`config.mk`:
```
export PLATFORM = ihp-sg13g2
export DESIGN_NAME = sata_prim_decoder
export DESIGN_NICKNAME = d
export VERILOG_FILES = /design/src/rtl/sata_prim_decoder.sv
export SDC_FILE = /design/constraint.sdc
export NUM_CORES = 1
export LEC_CHECK = 0
export BUFFER_PORTS_ARGS = -buffer_cell sg13g2_buf_2
export CORE_AREA = 20 20 129 132
export CTS_CLUSTER_SIZE = 5
export DETAILED_ROUTE_END_ITERATION = 16
export DIE_AREA = 0 0 149 152
export GPL_TIMING_DRIVEN = 0
export PLACE_DENSITY = 0.84
export SLEW_MARGIN = 25
export SYNTH_ARGS = -nofsm -noshare
export SYNTH_HDL_FRONTEND = slang
export SYNTH_SLANG_ARGS = --single-unit
```
`constraint.sdc`:
```
create_clock -name clk -period 4.75 [get_ports clk]
set_input_delay 0.475 -clock clk [delete_from_list [all_inputs] [get_ports clk]]
set_output_delay 0.475 -clock clk [all_outputs]
set_load 0.005 [all_outputs]
```
`src/rtl/sata_prim_decoder.sv`:
```
// Dword-level SATA primitive decoder: classifies aligned dwords as primitive,
// data or error, expands CONTp repetition and counts 8b/10b decode errors.
module sata_prim_decoder #(
   parameter int ERR_CNT_WIDTH = 16
) (
   input  logic                     clk,
   input  logic                     rst,
   input  logic                     isaligned_in,
   input  logic [3:0]               charisk_in,
   input  logic [3:0]               notintable_in,
   input  logic [3:0]               disperror_in,
   input  logic [31:0]              data_in,
   input  logic                     err_cnt_clr,
   output logic                     prim_valid,
   output logic [4:0]               prim_id,
   output logic                     prim_cont,
   output logic                     data_valid,
   output logic [31:0]              data_out,
   output logic                     dec_err,
   output logic                     unknown_prim,
   output logic [ERR_CNT_WIDTH-1:0] err_cnt
);

   typedef enum logic {
      ST_NORMAL = 1'b0,
      ST_CONT   = 1'b1
   } state_t;

   localparam int         NUM_PRIM = 18;
   localparam logic [4:0] ID_NONE  = 5'd0;
   localparam logic [4:0] ID_ALIGN = 5'd1;
   localparam logic [4:0] ID_CONT  = 5'd2;

   // Entry n holds the dword for prim_id n+1.
   localparam logic [31:0] PRIM_TABLE [NUM_PRIM] = '{
      32'h7B4A4ABC,   // ALIGN
      32'h9999AA7C,   // CONT
      32'h3636B57C,   // DMAT
      32'hD5D5B57C,   // EOF
      32'hD5D5AA7C,   // HOLD
      32'h9595AA7C,   // HOLDA
      32'h9595957C,   // PMACK
      32'hF5F5957C,   // PMNAK
      32'h1717B57C,   // PMREQ_P
      32'h7575957C,   // PMREQ_S
      32'h5656B57C,   // R_ERR
      32'h5555B57C,   // R_IP
      32'h3535B57C,   // R_OK
      32'h4A4A957C,   // R_RDY
      32'h3737B57C,   // SOF
      32'hB5B5957C,   // SYNC
      32'h5858B57C,   // WTRM
      32'h5757B57C    // X_RDY
   };

   state_t                   state_q, state_d;
   logic [4:0]               held_q, held_d;
   logic                     prim_valid_q, prim_valid_d;
   logic [4:0]               prim_id_q, prim_id_d;
   logic                     prim_cont_q, prim_cont_d;
   logic                     data_valid_q, data_valid_d;
   logic [31:0]              data_out_q, data_out_d;
   logic                     dec_err_q, dec_err_d;
   logic                     unknown_q, unknown_d;
   logic [ERR_CNT_WIDTH-1:0] err_cnt_q, err_cnt_d;

   logic [NUM_PRIM-1:0] hit;
   logic [4:0]          lookup_id;
   logic [4:0]          match_id;
   logic                err_in;
   logic                unknown_in;
   logic                is_align;
   logic                is_cont;
   logic                is_other;

   genvar gi;
   generate
      for (gi = 0; gi < NUM_PRIM; gi++) begin : g_match
         assign hit[gi] = (data_in == PRIM_TABLE[gi]);
      end
   endgenerate

   // Table entries are distinct, so at most one hit bit is set and OR-encoding is exact.
   always_comb begin
      lookup_id = ID_NONE;
      for (int i = 0; i < NUM_PRIM; i++) begin
         if (hit[i]) begin
            lookup_id = lookup_id | 5'(i + 1);
         end
      end
   end

   assign err_in     = (|notintable_in) | (|disperror_in);
   assign match_id   = (charisk_in == 4'h1 && !err_in) ? lookup_id : ID_NONE;
   assign unknown_in = (charisk_in != 4'h0) && !err_in && (match_id == ID_NONE);
   assign is_align   = (match_id == ID_ALIGN);
   assign is_cont    = (match_id == ID_CONT);
   assign is_other   = (match_id != ID_NONE) && !is_align && !is_cont;

   always_comb begin
      state_d      = state_q;
      held_d       = held_q;
      prim_valid_d = 1'b0;
      prim_id_d    = ID_NONE;
      prim_cont_d  = 1'b0;
      data_valid_d = 1'b0;
      data_out_d   = 32'h0;
      dec_err_d    = 1'b0;
      unknown_d    = 1'b0;

      if (!isaligned_in) begin
         state_d = ST_NORMAL;
         held_d  = ID_NONE;
      end else begin
         dec_err_d = err_in;
         unknown_d = unknown_in;
         case (state_q)
            ST_NORMAL: begin
               if (err_in) begin
                  // Corrupted payload still forwarded; CRC rejects it downstream.
                  data_valid_d = 1'b1;
                  data_out_d   = data_in;
               end else if (is_align) begin
                  prim_valid_d = 1'b1;
                  prim_id_d    = ID_ALIGN;
               end else if (is_cont) begin
                  prim_valid_d = 1'b1;
                  if (held_q != ID_NONE) begin
                     state_d     = ST_CONT;
                     prim_id_d   = held_q;
                     prim_cont_d = 1'b1;
                  end else begin
                     prim_id_d   = ID_CONT;
                  end
               end else if (is_other) begin
                  prim_valid_d = 1'b1;
                  prim_id_d    = match_id;
                  held_d       = match_id;
               end else if (charisk_in == 4'h0) begin
                  data_valid_d = 1'b1;
                  data_out_d   = data_in;
               end
            end
            ST_CONT: begin
               if (is_align) begin
                  prim_valid_d = 1'b1;
                  prim_id_d    = ID_ALIGN;
               end else if (is_other) begin
                  state_d      = ST_NORMAL;
                  prim_valid_d = 1'b1;
                  prim_id_d    = match_id;
                  held_d       = match_id;
               end else begin
                  // Scrambled filler, repeated CONTs and bad dwords all repeat the held primitive.
                  prim_valid_d = 1'b1;
                  prim_id_d    = held_q;
                  prim_cont_d  = 1'b1;
               end
            end
            default: state_d = ST_NORMAL;
         endcase
      end
   end

   always_comb begin
      err_cnt_d = err_cnt_q;
      if (err_cnt_clr) begin
         err_cnt_d = '0;
      end else if (isaligned_in && (err_in || unknown_in) && (err_cnt_q != '1)) begin
         err_cnt_d = err_cnt_q + 1'b1;
      end
   end

   always_ff @(posedge clk) begin
      if (rst) begin
         state_q      <= ST_NORMAL;
         held_q       <= ID_NONE;
         prim_valid_q <= 1'b0;
         prim_id_q    <= ID_NONE;
         prim_cont_q  <= 1'b0;
         data_valid_q <= 1'b0;
         data_out_q   <= 32'h0;
         dec_err_q    <= 1'b0;
         unknown_q    <= 1'b0;
         err_cnt_q    <= '0;
      end else begin
         state_q      <= state_d;
         held_q       <= held_d;
         prim_valid_q <= prim_valid_d;
         prim_id_q    <= prim_id_d;
         prim_cont_q  <= prim_cont_d;
         data_valid_q <= data_valid_d;
         data_out_q   <= data_out_d;
         dec_err_q    <= dec_err_d;
         unknown_q    <= unknown_d;
         err_cnt_q    <= err_cnt_d;
      end
   end

   assign prim_valid   = prim_valid_q;
   assign prim_id      = prim_id_q;
   assign prim_cont    = prim_cont_q;
   assign data_valid   = data_valid_q;
   assign data_out     = data_out_q;
   assign dec_err      = dec_err_q;
   assign unknown_prim = unknown_q;
   assign err_cnt      = err_cnt_q;

endmodule
```
==> metrics.md, run 1 <==
| Metric | Value |
|---|---|
| Fin nets | `673` |
| Setup crit end kind | `flop` |
| Seq/Total Area, Yosys | `0.456` |
| Syn Area/Cell | `16.1 sq um` |
| Final min period | `2240 ps` |
| GRT Util Overall | `0.0943` |
| Layout cell share with drive strength beyond 1 | `0.273` |
| Worst Skew | `3.52 ps` |
| Antenna diodes | `0` |
| Clock Sinks | `64` |
| Static leakage | `218 nW` |
| Starting Density | `0.599` |
| Largest family of logic cells by synthesized area | `simple AND/OR/NAND/NOR gates` |
| First-pass GRT wire length | `24,100 um` |
| CP arrival | `2440 ps` |
| Max-fanout violation count | `1` |
| Crit path kind | `input pin to flop` |
| DR top layer | `Metal5` |
| Post-route DRC | `0` |
| Final GP Congestion | `0.507` |
| Reg2reg start | `err_cnt[0]` |
| Num tapcells | `0` |
| Most common cell on crit path | `buf_1` |
| Compound-Gate Fraction of Synth Area | `0.127` |
| Vias | `3,703` |
| CP Max Fanout | `8` |
| Mux contribution to synthesized area | `0.00264` |
| Die ar. | `0.0226 sq mm` |
| Worst VDD drop | `1.95 mV` |
| Crit path from | `data_in[15]` |
| Largest net degree at the start of global routing | `17` |
| Post-Route WL | `15,600 um` |
| Cell variety after synth | `39` |
| Worst Hold Launch | `data_in[9]` |
| Outcome | `finished with violations` |
| Clock Latency Late Sink | `330 ps` |
| Post-detailed-route wirelength per cell | `25.1 um` |
| Setup TNS | `0 ps` |
| Violations in the final reports | `fanout limit` |
| Slew @ Worst Pin | `478 ps` |
| Clk root buf | `buf_4` |
| Combinational fraction of design power | `0.061` |
| Metal4 wire length | `701 um` |
| Placed Area | `0.00836 sq mm` |
| Initial antenna violation count | `0` |
| Clock Power Share | `0.328` |
| Count of buffers from port buffering | `102` |
| CTS tree | `done` |
| # IOs | `106` |
| CTS Hold Bufs | `0` |
| Seq pwr share | `0.611` |
| Switching fraction of total power | `0.156` |
| H-tree Lvls | `4` |
| Mapped cell area | `0.00688 sq mm` |
| Total power | `1.22 mW` |
| Die width | `149 um` |
| Simple-Gate Fraction of Synth Area | `0.365` |
| DR WL Metal3 | `6200 um` |
| Layout Cells excl Fill | `623` |
| Worst setup SP type | `input pin` |
| PwrDens | `139 mW/mm^2` |
| Final slew viol count | `0` |
| Vias per cell | `5.94` |
| Die Span Y | `152 um` |
| Fmax | `447 MHz` |
| Num CTS Buffers | `17` |
| Cell-internal power | `1.03 mW` |
| Yosys warnings | `1` |
| Placed insts | `606` |
| Post-CTS Setup Inserts | `0` |
| Vias in the first global route | `3,564` |
| Required time worst endpoint | `4950 ps` |
| Iter 0 DRT Violations | `276` |
| Placeable Area | `0.0115 sq mm` |
| Max Buffers Root-to-Sink | `2` |
| Layout area overhead | `27.3%` |
| Fin. Hold Viols | `0` |
| Global route overflow | `0` |
| # resized after CTS | `0` |
| Reg clk slew, reported paths | `30 ps` |
| XOR/XNOR Fraction of Synth Area | `0` |
| Final ANT Viol Nets | `0` |
| Cell count after synthesis | `427` |
| Hpwl dp | `12,500 um` |
| MaxCap Viol Count | `0` |
| Worst-path cell chain | `buf_2 > nor2b_1 > nand4_1 > buf_4 > buf_1 > nor3_2 > buf_4 > buf_1 > a221oi_1 > and3_2 > a21oi_2 > buf_8 > buf_1 > o21ai_1 > a21oi_2` |
| Slowest CP cell | `buf_1` |
| Psw | `0.191 mW` |
| Hold WC Path Type | `input pin to flop` |
| Design area | `0.00876 sq mm` |
| Metal2 Wirelength | `8700 um` |
| Iteration count of the initial detailed-routing pass | `4` |
| Crit path largest cell delay | `190 ps` |
| Yosys reg bits | `64` |
| Final period util | `0.471` |
| RSZ-0062 raised after global routing | `no` |
| Row count | `28` |
| Slew margin rel. | `0.810` |
| Setup-failing EPs final | `0` |
## worst paths after layout
| check | end | slack, ps | cells after the start |
|---|---|---|---|
| setup / recovery | err_cnt[8] | 2510 | 15 |
| hold / removal | data_out[9] | 300 | 2 |
| setup reg to reg | err_cnt[9] | 2830 | 12 |
| hold reg to reg | err_cnt[14] | 310 | 2 |
## final cells by class
| class | instances | area, sq um |
|---|---|---|
| Multi-Input combinational cell | 331 | 3400 |
| Sequential cell | 64 | 3140 |
| Fill cell | 536 | 2730 |
| Timing Repair Buffer | 116 | 1030 |
| Tie cell | 64 | 464 |
| Clock buffer | 17 | 392 |
| Buffer | 21 | 281 |
| Inverter | 10 | 54.4 |
## flip-flops by register name, summed over array words and instances (netlist names), 5 cells and up
signal,cells
prim_id,5
data_out,32
err_cnt,16
held_q,5
## logic make-up after synthesis
| family | count (synthesis) |
|---|---|
| flops | 64 |
| buf+inv | 31 |
| compound gates | 78 |
| simple gates | 252 |
| mux | 1 |
| other cells | 1 |
## metal layers
| metal | vias to the layer above | GRT usage |
|---|---|---|
| Metal1 | 1909 | - |
| Metal2 | 1641 | 0.251 |
| Metal3 | 147 | 0.136 |
| Metal4 | 6 | 0.00199 |
| Metal5 | - | 0 |
## power groups by stage
stage          clock network [mW]  logic [mW]  registers [mW]
4_1_cts                     0.408      0.0725           0.744
3_5_place_dp                    0      0.0720           0.751
3_3_place_gp                    0      0.0688           0.751
6_report                    0.399      0.0737           0.744
5_1_grt                     0.431      0.0813           0.744
2_1_floorplan                   0      0.0347           0.752
## synth_stat cells
cell type / n / area (sq um)
nand2b_1: 10 / 90.7
buf_2: 3 / 27.2
nor3_2: 1 / 16.3
a21oi_2: 18 / 261
a22oi_1: 8 / 86.8
a221oi_1: 6 / 87.1
buf_1: 6 / 43.5
nand2_1: 32 / 232
nor4_2: 6 / 131
dfrbpq_1: 64 / 3140
buf_8: 4 / 94.3
nand2b_2: 2 / 29.0
mux2_1: 1 / 18.1
or2_1: 10 / 90.7
or4_2: 1 / 16.3
nand4_1: 21 / 229
nor2_2: 3 / 32.7
nor4_1: 16 / 174
and3_1: 7 / 88.9
nand3b_1: 3 / 38.1
nand3_1: 18 / 163
nor3_1: 12 / 109
and4_1: 7 / 102
inv_1: 10 / 54.4
nor2_1: 24 / 174
a21oi_1: 13 / 118
tiehi: 1 / 7.26
buf_4: 7 / 102
and2_1: 46 / 417
or3_2: 1 / 14.5
dlygate4sd2_1: 1 / 14.5
a21o_1: 6 / 76.2
nor2b_1: 12 / 109
o21ai_1: 27 / 245
or3_1: 14 / 178
nand2_2: 2 / 21.8
and3_2: 1 / 12.7
or4_1: 1 / 14.5
nor2b_2: 2 / 25.4
## worst max-delay path: cells and delay by family
family / cells / cell delay (ps)
and+or+nand+nor: 4 / 510
AOI/OAI and AO/OA: 4 / 520
buffers and inverters: 7 / 930
## stage by stage
stage	hold WS (ps)	utilization	setup slack (ps)
floorplan	283	-	2820
global placement	297	0.720	2510
detailed placement	299	0.729	2210
CTS	289	0.763	2540
global route	285	0.763	2430
finish	304	0.763	2510
## cell usage in the layout (no fill, tap or decap), types with 12 or more instances in the layout
master,netlist,layout
nand3_1,18,18
nor2b_1,12,12
dfrbpq_1,64,64
nand4_1,21,21
a21oi_2,18,18
tiehi,1,64
o21ai_1,27,27
and2_1,46,46
nor2_1,24,24
a21oi_1,13,13
nand2_1,32,32
nor3_1,12,12
buf_2,3,105
buf_8,4,20
buf_1,6,20
or3_1,14,14
nor4_1,16,16
Note: power is estimated with default switching activity, not from simulation.
==> run 2, diff against run 1 <==
ABC_AREA = 1   (was default)
CORE_AREA = 20 20 138 141   (was 20 20 129 132)
DIE_AREA = 0 0 158 161   (was 0 0 149 152)
PLACE_DENSITY = 0.77   (was 0.84)
clock period = 2.2 ns   (was 4.75 ns; I/O delays follow)
==> metrics.md, run 2 <==
| Metric | Value |
|---|---|
| H-tree Lvls | `4 (unchanged)` |
| Slowest CP cell | `dfrbpq_2 (was buf_1)` |
| Required time worst endpoint | `2400 ps (was 4950 ps)` |
| Total power | `2.63 mW (was 1.22 mW)` |
| Placed Area | `0.00890 sq mm (was 0.00836 sq mm)` |
| Post-detailed-route wirelength per cell | `21.6 um (was 25.1 um)` |
| Clk root buf | `buf_4 (unchanged)` |
| Max FFs per register | `32 (unchanged)` |
| Clock Power Share | `0.329 (was 0.328)` |
| Top cells by area, synth | `dfrbpq_1 42%, nand2_1 9.9%, nor2_1 9.9% (was dfrbpq_1 46%, and2_1 6.1%, a21oi_2 3.8%)` |
| Vias per cell | `5.26 (was 5.94)` |
| Worst-path cell chain | `nand2_2 > nor2b_2 > nand2_2 > nor2b_2 > nand2_2 > nor2b_2 > nand2_2 > nor2b_2 > nand2_2 > nor2b_2 > nand2_2 > nor4_2 > a21oi_1 > buf_4 > buf_2 > nand2_2 > buf_8 > buf_4 > nand2_2 > a21oi_2 (was buf_2 > nor2b_1 > nand4_1 > buf_4 > buf_1 > nor3_2 > buf_4 > buf_1 > a221oi_1 > and3_2 > a21oi_2 > buf_8 > buf_1 > o21ai_1 > a21oi_2)` |
| Slew margin rel. | `0.883 (was 0.810)` |
| Max-fanout violation count | `1 (unchanged)` |
| Iter 0 DRT Violations | `207 (was 276)` |
| Psw | `0.420 mW (was 0.191 mW)` |
| Hold WC Path Type | `input pin to flop (unchanged)` |
| Cell count after synthesis | `564 (was 427)` |
| Vias in the first global route | `4,015 (was 3,564)` |
| Placeable Area | `0.0138 sq mm (was 0.0115 sq mm)` |
| Crit path largest cell delay | `210 ps (was 190 ps)` |
| Vias | `4,031 (was 3,703)` |
| Largest net degree at the start of global routing | `17 (unchanged)` |
| Worst VDD drop | `5.37 mV (was 1.95 mV)` |
| Primary FF master, synth | `dfrbpq_1 (unchanged)` |
| Layout cell share with drive strength beyond 1 | `0.275 (was 0.273)` |
| MaxCap Viol Count | `0 (unchanged)` |
| Setup TNS | `0 ps (unchanged)` |
| Mapped cell area | `0.00742 sq mm (was 0.00688 sq mm)` |
| Final period util | `0.921` |
| GRT Util Overall | `0.0896 (was 0.0943)` |
| Yosys reg bits | `64 (unchanged)` |
| Seq pwr share | `0.610 (was 0.611)` |
| Die width | `158 um (was 149 um)` |
| Die ar. | `0.0254 sq mm (was 0.0226 sq mm)` |
| Crit path buf inv count | `4 (was 7)` |
| Slew @ Worst Pin | `294 ps (was 478 ps)` |
| CTS tree | `done (unchanged)` |
| Most frequent cells in the layout | `109 x buf_2, 101 x nand2_1, 101 x nor2_1, 64 x tiehi (was 105 x buf_2, 64 x dfrbpq_1, 64 x tiehi, 46 x and2_1, 32 x nand2_1)` |
| Final GP Congestion | `0.467 (was 0.507)` |
| Layout area overhead | `26.1% (was 27.3%)` |
| Switching fraction of total power | `0.159 (was 0.156)` |
| Die Span Y | `161 um (was 152 um)` |
| Static leakage | `320 nW (was 218 nW)` |
| Commonest non-fill, non-tap cell in the layout | `buf_2 (unchanged)` |
| Violations in the final reports | `fanout limit (unchanged)` |
| Num CTS Buffers | `17 (unchanged)` |
| Antenna diodes | `0 (unchanged)` |
| Clock Sinks | `64 (unchanged)` |
| Hold Slack | `50.1 ps (was 304 ps)` |
| Reg clk slew, reported paths | `30 ps (about the same)` |
| Max Buffers Root-to-Sink | `2 (unchanged)` |
| Worst Skew | `6.22 ps (was 3.52 ps)` |
| Critical path's top delay family | `simple AND/OR/NAND/NOR gates (was buffers and inverters)` |
| Num tapcells | `0 (unchanged)` |
| Syn Area/Cell | `13.2 sq um (was 16.1 sq um)` |
| Final min period | `2030 ps` |
| Fmax | `493 MHz` |
| Design area | `0.00936 sq mm (was 0.00876 sq mm)` |
| # IOs | `106 (unchanged)` |
| Fill cells | `722 (was 536)` |
| Cell-internal power | `2.21 mW (was 1.03 mW)` |
| Synth area leader | `dfrbpq_1 (unchanged)` |
| Outcome | `finished with violations (unchanged)` |
| Iteration count of the initial detailed-routing pass | `4 (unchanged)` |
| Count of buffers from port buffering | `104 (was 102)` |
| Final ANT Viol Nets | `0 (unchanged)` |
| Fin. Hold Viols | `0 (unchanged)` |
| Layout Cells excl Fill | `766 (was 623)` |
| Post-Route WL | `16,600 um (was 15,600 um)` |
| CP arrival | `2230 ps (was 2440 ps)` |
| CP Max Fanout | `8 (unchanged)` |
| PwrDens | `281 mW/mm^2 (was 139 mW/mm^2)` |
| Combinational fraction of design power | `0.061 (about the same)` |
| Final slew viol count | `0 (unchanged)` |
| Yosys warnings | `1 (unchanged)` |
| Global route overflow | `0 (unchanged)` |
| First-pass GRT wire length | `25,800 um (was 24,100 um)` |
| Top-area cell type share of the netlist area | `0.423 (was 0.456)` |
| Fin nets | `816 (was 673)` |
| Worst setup SP type | `flop (was input pin)` |
| Placed insts | `742 (was 606)` |
| Hpwl dp | `13,600 um (was 12,500 um)` |
| Clock Latency Late Sink | `330 ps (about the same)` |
| Setup crit end kind | `flop (unchanged)` |
| Row count | `31 (was 28)` |
| Post-route DRC | `0 (unchanged)` |
| Commonest cells in the netlist | `101 x nand2_1, 101 x nor2_1, 64 x dfrbpq_1, 62 x inv_1, 46 x nand3_1 (was 64 x dfrbpq_1, 46 x and2_1, 32 x nand2_1, 27 x o21ai_1, 24 x nor2_1)` |
| Setup-failing EPs final | `0 (unchanged)` |
| Crit path kind | `flop to flop (was input pin to flop)` |
| Initial antenna violation count | `0 (unchanged)` |
| Seq/Total Area, Yosys | `0.423 (was 0.456)` |
| Most common cell on crit path | `nand2_2 (was buf_1)` |
| Starting Density | `0.538 (was 0.599)` |
| Cell variety after synth | `34 (was 39)` |
## run 2: stage by stage
stage | worst slack (ps) | util
6_report | 173 | 0.679
3_5_place_dp | -261 | 0.646
2_1_floorplan | 532 | -
3_3_place_gp | 208 | 0.640
5_1_grt | -24.3 | 0.679
4_1_cts | 11.6 | 0.675
## run 2: final cells by class
cell class                      instances  area [sq um]  share of cell area
Multi-Input combinational cell        417          3740               0.399
Timing Repair Buffer                  122          1090               0.116
Clock buffer                           17           392              0.0419
Tie cell                               64           464              0.0496
Buffer                                 11           131              0.0140
Sequential cell                        64          3140               0.335
Inverter                               71           406              0.0434
## run 2: layer usage
| metal | global-route usage | wire length [um] |
|---|---|---|
| Metal4 | 0.00106 | 784 |
| Metal5 | 0 | 0 |
| Metal3 | 0.131 | 6640 |
| Metal2 | 0.238 | 9140 |
## run 2: path summary, 6_finish.rpt
kind	from	end	slack [ps]	depth (start not counted)
min	data_in[4]	data_out[4]	50	2
max reg2reg	err_cnt[0]	err_cnt[13]	170	20
min reg2reg	held_q[0]	prim_id[0]	310	2
max	err_cnt[0]	err_cnt[13]	170	20
## run 2: power groups by stage
stage / clock (mW) / combinational (mW) / sequential (mW)
global placement: 0 / 0.148 / 1.62
finish: 0.865 / 0.161 / 1.61
global route: 0.935 / 0.180 / 1.61
detailed placement: 0 / 0.156 / 1.62
CTS: 0.882 / 0.158 / 1.61
floorplan: 0 / 0.0747 / 1.62
## run 2: cells by family (layout without fill, tap and decap cells)
logic type | after synthesis | after routing | share of synthesized area
flip-flops | 64 | 64 | 0.423
AO/OA/AOI/OAI | 49 | 49 | 0.0695
other | 1 | 64 | 0.000978
XOR/XNOR | 15 | 15 | 0.0294
AND/OR/NAND/NOR | 353 | 353 | 0.405
buffers and inverters | 82 | 221 | 0.0724
## run 2: repair_timing
action | in CTS | in global routing
endpoints found under the setup margin | 8 | 16
setup buffers | 0 | 7
gates resized for setup | 2 | 5
hold buffers | 0 | 0
pin swaps | 0 | 2
==> run 3, diff against run 2 <==
BUFFER_PORTS_ARGS = default   (was -buffer_cell sg13g2_buf_2)
CORE_AREA = 20 20 133 136   (was 20 20 138 141)
DIE_AREA = 0 0 153 156   (was 0 0 158 161)
DONT_BUFFER_PORTS = 1   (was default)
PLACE_DENSITY = 0.79   (was 0.77)
REMOVE_ABC_BUFFERS = 1   (was default)
==> metrics.md, run 3 (synthesized netlist as in run 2, its figures left out) <==
| Metric | Value |
|---|---|
| Outcome | `finished with violations (unchanged)` |
| Violations in the final reports | `fanout limit (unchanged)` |
| Crit path largest cell delay | `360 ps (was 210 ps)` |
| Die ar. | `0.0239 sq mm (was 0.0254 sq mm)` |
| GR Util Metal4 | `0.00585 (was 0.00106)` |
| Setup crit end kind | `flop (unchanged)` |
| GRT Util Overall | `0.0955 (was 0.0896)` |
| Fin nets | `731 (was 816)` |
| Worst R2R Path Depth | `18 (was 20)` |
| MaxCap Viol Count | `0 (unchanged)` |
| Worst Hold Launch | `data_in[17] (was data_in[4])` |
| First-pass GRT wire length | `25,400 um (was 25,800 um)` |
| RSZ-0062 raised after global routing | `no` |
| Die Span Y | `156 um (was 161 um)` |
| Fill cells | `587 (was 722)` |
| Max Buffers Root-to-Sink | `2 (unchanged)` |
| Fin. Hold Viols | `0 (unchanged)` |
| Cell-internal power | `2.20 mW (was 2.21 mW)` |
| Seq pwr share | `0.616 (was 0.610)` |
| Clock Sinks | `64 (unchanged)` |
| Metal2 Use GR | `0.253 (was 0.238)` |
| Most common cell on crit path | `nand2_2 (unchanged)` |
| PwrDens | `299 mW/mm^2 (was 281 mW/mm^2)` |
| Max FFs per register | `32 (unchanged)` |
| Count of buffers from port buffering | `0 (was 104)` |
| Num tapcells | `0 (unchanged)` |
| Worst VDD drop | `9.01 mV (was 5.37 mV)` |
| Hold WC Path Type | `input pin to flop (unchanged)` |
| Max-fanout violation count | `1 (unchanged)` |
| Switching fraction of total power | `0.158 (was 0.159)` |
| Slew margin rel. | `0.887 (was 0.883)` |
| Initial antenna violation count | `0 (unchanged)` |
| Vias | `3,894 (was 4,031)` |
| Iteration count of the initial detailed-routing pass | `5 (was 4)` |
| Final ANT Viol Nets | `0 (unchanged)` |
| Crit path kind | `input pin to flop (was flop to flop)` |
| Combinational fraction of design power | `0.049 (was 0.061)` |
| Num CTS Buffers | `17 (unchanged)` |
| Slowest CP cell | `dlygate4sd3_1 (was dfrbpq_2)` |
| H-tree Lvls | `4 (unchanged)` |
| Final slew viol count | `0 (unchanged)` |
| Fmax | `492 MHz (was 493 MHz)` |
| Die width | `153 um (was 158 um)` |
| Final period util | `0.924 (was 0.921)` |
| Final cell utilization of the core | `0.709 (was 0.679)` |
| Hpwl dp | `12,100 um (was 13,600 um)` |
| Layout cell share with drive strength beyond 1 | `0.151 (was 0.275)` |
| CTS tree | `done (unchanged)` |
| Hold Path Stages | `2 (unchanged)` |
| Global route overflow | `0 (unchanged)` |
| Worst r2r dst | `err_cnt[1] (was err_cnt[13])` |
| Reg2reg start | `err_cnt[1] (was err_cnt[0])` |
| Layout area overhead | `18.2% (was 26.1%)` |
| CP arrival | `2230 ps (about the same)` |
| Final min period | `2030 ps (about the same)` |
| Post-Route WL | `16,400 um (was 16,600 um)` |
| Antenna diodes | `0 (unchanged)` |
| Static leakage | `273 nW (was 320 nW)` |
| Vias per cell | `5.72 (was 5.26)` |
| Place WS | `-283 ps (was -261 ps)` |
| Metal3 usage | `0.139 (was 0.131)` |
| Clk root buf | `buf_4 (unchanged)` |
| Total power | `2.62 mW (was 2.63 mW)` |
| Worst-path cell chain | `dlygate4sd3_1 > inv_2 > nor3_2 > nand2_2 > nor2_1 > nand2_1 > nor3_1 > nor2b_1 > nand3_1 > nand2_2 > nand2_2 > nor2_2 > nand3_1 > nand2_2 > buf_2 > nand2_2 > buf_2 > nand2_1 > a21oi_1 (was nand2_2 > nor2b_2 > nand2_2 > nor2b_2 > nand2_2 > nor2b_2 > nand2_2 > nor2b_2 > nand2_2 > nor2b_2 > nand2_2 > nor4_2 > a21oi_1 > buf_4 > buf_2 > nand2_2 > buf_8 > buf_4 > nand2_2 > a21oi_2)` |
| CP Max Fanout | `8 (unchanged)` |
| Row count | `29 (was 31)` |
| Clock Latency Late Sink | `330 ps (about the same)` |
| Slew @ Worst Pin | `283 ps (was 294 ps)` |
| Clock Power Share | `0.335 (was 0.329)` |
| Required time worst endpoint | `2400 ps (about the same)` |
| Psw | `0.413 mW (was 0.420 mW)` |
| # IOs | `106 (unchanged)` |
| Setup ws final | `167 ps (was 173 ps)` |
| Vias in the first global route | `3,757 (was 4,015)` |
| Setup-failing EPs final | `0 (unchanged)` |
| Largest net degree at the start of global routing | `17 (unchanged)` |
| Post-route DRC | `0 (unchanged)` |
| Post-detailed-route wirelength per cell | `24.1 um (was 21.6 um)` |
| Most frequent cells in the layout | `101 x nand2_1, 101 x nor2_1, 64 x tiehi, 63 x dfrbpq_1, 62 x inv_1 (was 109 x buf_2, 101 x nand2_1, 101 x nor2_1, 64 x tiehi)` |
| Reg-to-reg slack, setup | `190 ps (was 170 ps)` |
| Placeable Area | `0.0124 sq mm (was 0.0138 sq mm)` |
| Hold endpoint | `data_out[17] (was data_out[4])` |
| Worst Skew | `6.05 ps (was 6.22 ps)` |
| Iter 0 DRT Violations | `251 (was 207)` |
| Starting Density | `0.600 (was 0.538)` |
| Reg clk slew, reported paths | `30 ps (about the same)` |
| Worst setup SP type | `input pin (was flop)` |
| Final GP Congestion | `0.595 (was 0.467)` |
| GR peak layer | `Metal2 (unchanged)` |
run 3: cell count changes in the layout (fill, tap and decap cells not counted), sizes merged:
cell and change:
dlygate4sd3 +28, buf -113
run 3: layout make-up:
| class | instances | area [sq um] | share of cell area |
|---|---|---|---|
| multi-input cells | 417 | 3750 | 0.428 |
| repair buffers | 48 | 617 | 0.0704 |
| flip-flops and latches | 64 | 3140 | 0.358 |
| tie cells | 64 | 464 | 0.0530 |
| clock buffers | 17 | 392 | 0.0447 |
| inverters | 71 | 406 | 0.0464 |
run 3: routing by layer:
metal	vias to the layer above	wire (um)
Metal1	1990	-
Metal2	1733	8580
Metal3	167	6950
Metal4	4	872
Metal5	-	22
run 3: critical path: cells and delay by family:
kind,cells,cell delay (ps)
and+or+nand+nor,14,1220
buffers and inverters,4,710
AOI/OAI and AO/OA,1,70
run 3: how the worst max path moves through the flow:
stage / startpoint / to / slack, ps / depth (start not counted)
finish: data_in[12] / err_cnt[1] / 170 / 19
global route: err_cnt[1] / err_cnt[2] / 10 / 18
CTS: data_in[12] / err_cnt[1] / 8 / 19
detailed placement: err_cnt[0] / err_cnt[4] / -280 / 19
global placement: err_cnt[0] / err_cnt[15] / -130 / 16
floorplan: err_cnt[0] / err_cnt[15] / 240 / 16
run 3: power groups by stage:
stage | logic [mW] | clock network (mW) | registers, mW
floorplan | 0.0685 | 0 | 1.62
global route | 0.144 | 0.933 | 1.61
global placement | 0.0817 | 0 | 1.63
CTS | 0.120 | 0.888 | 1.61
detailed placement | 0.0886 | 0 | 1.63
finish | 0.129 | 0.877 | 1.61
run 3: metrics by stage:
stage	std cells	setup TNS [ps]	hold slack (ps)	cell area [sq um]
final	681	0	20.3	8770
after detailed placement	632	-1990	291	7860
after global placement	616	-1740	301	7740
after global routing	681	0	10.6	8770
after CTS	676	0	0.900	8700
after floorplan	616	0	278	7740
run 3: what timing repair did:
action	4_1_cts	5_1_grt
pin swaps	0	4
cloned	0	0
hold endpoints to repair	27	1
setup endpoints to repair	11	15
resized for setup	2	6
setup buffers	1	4
hold buffers	27	1
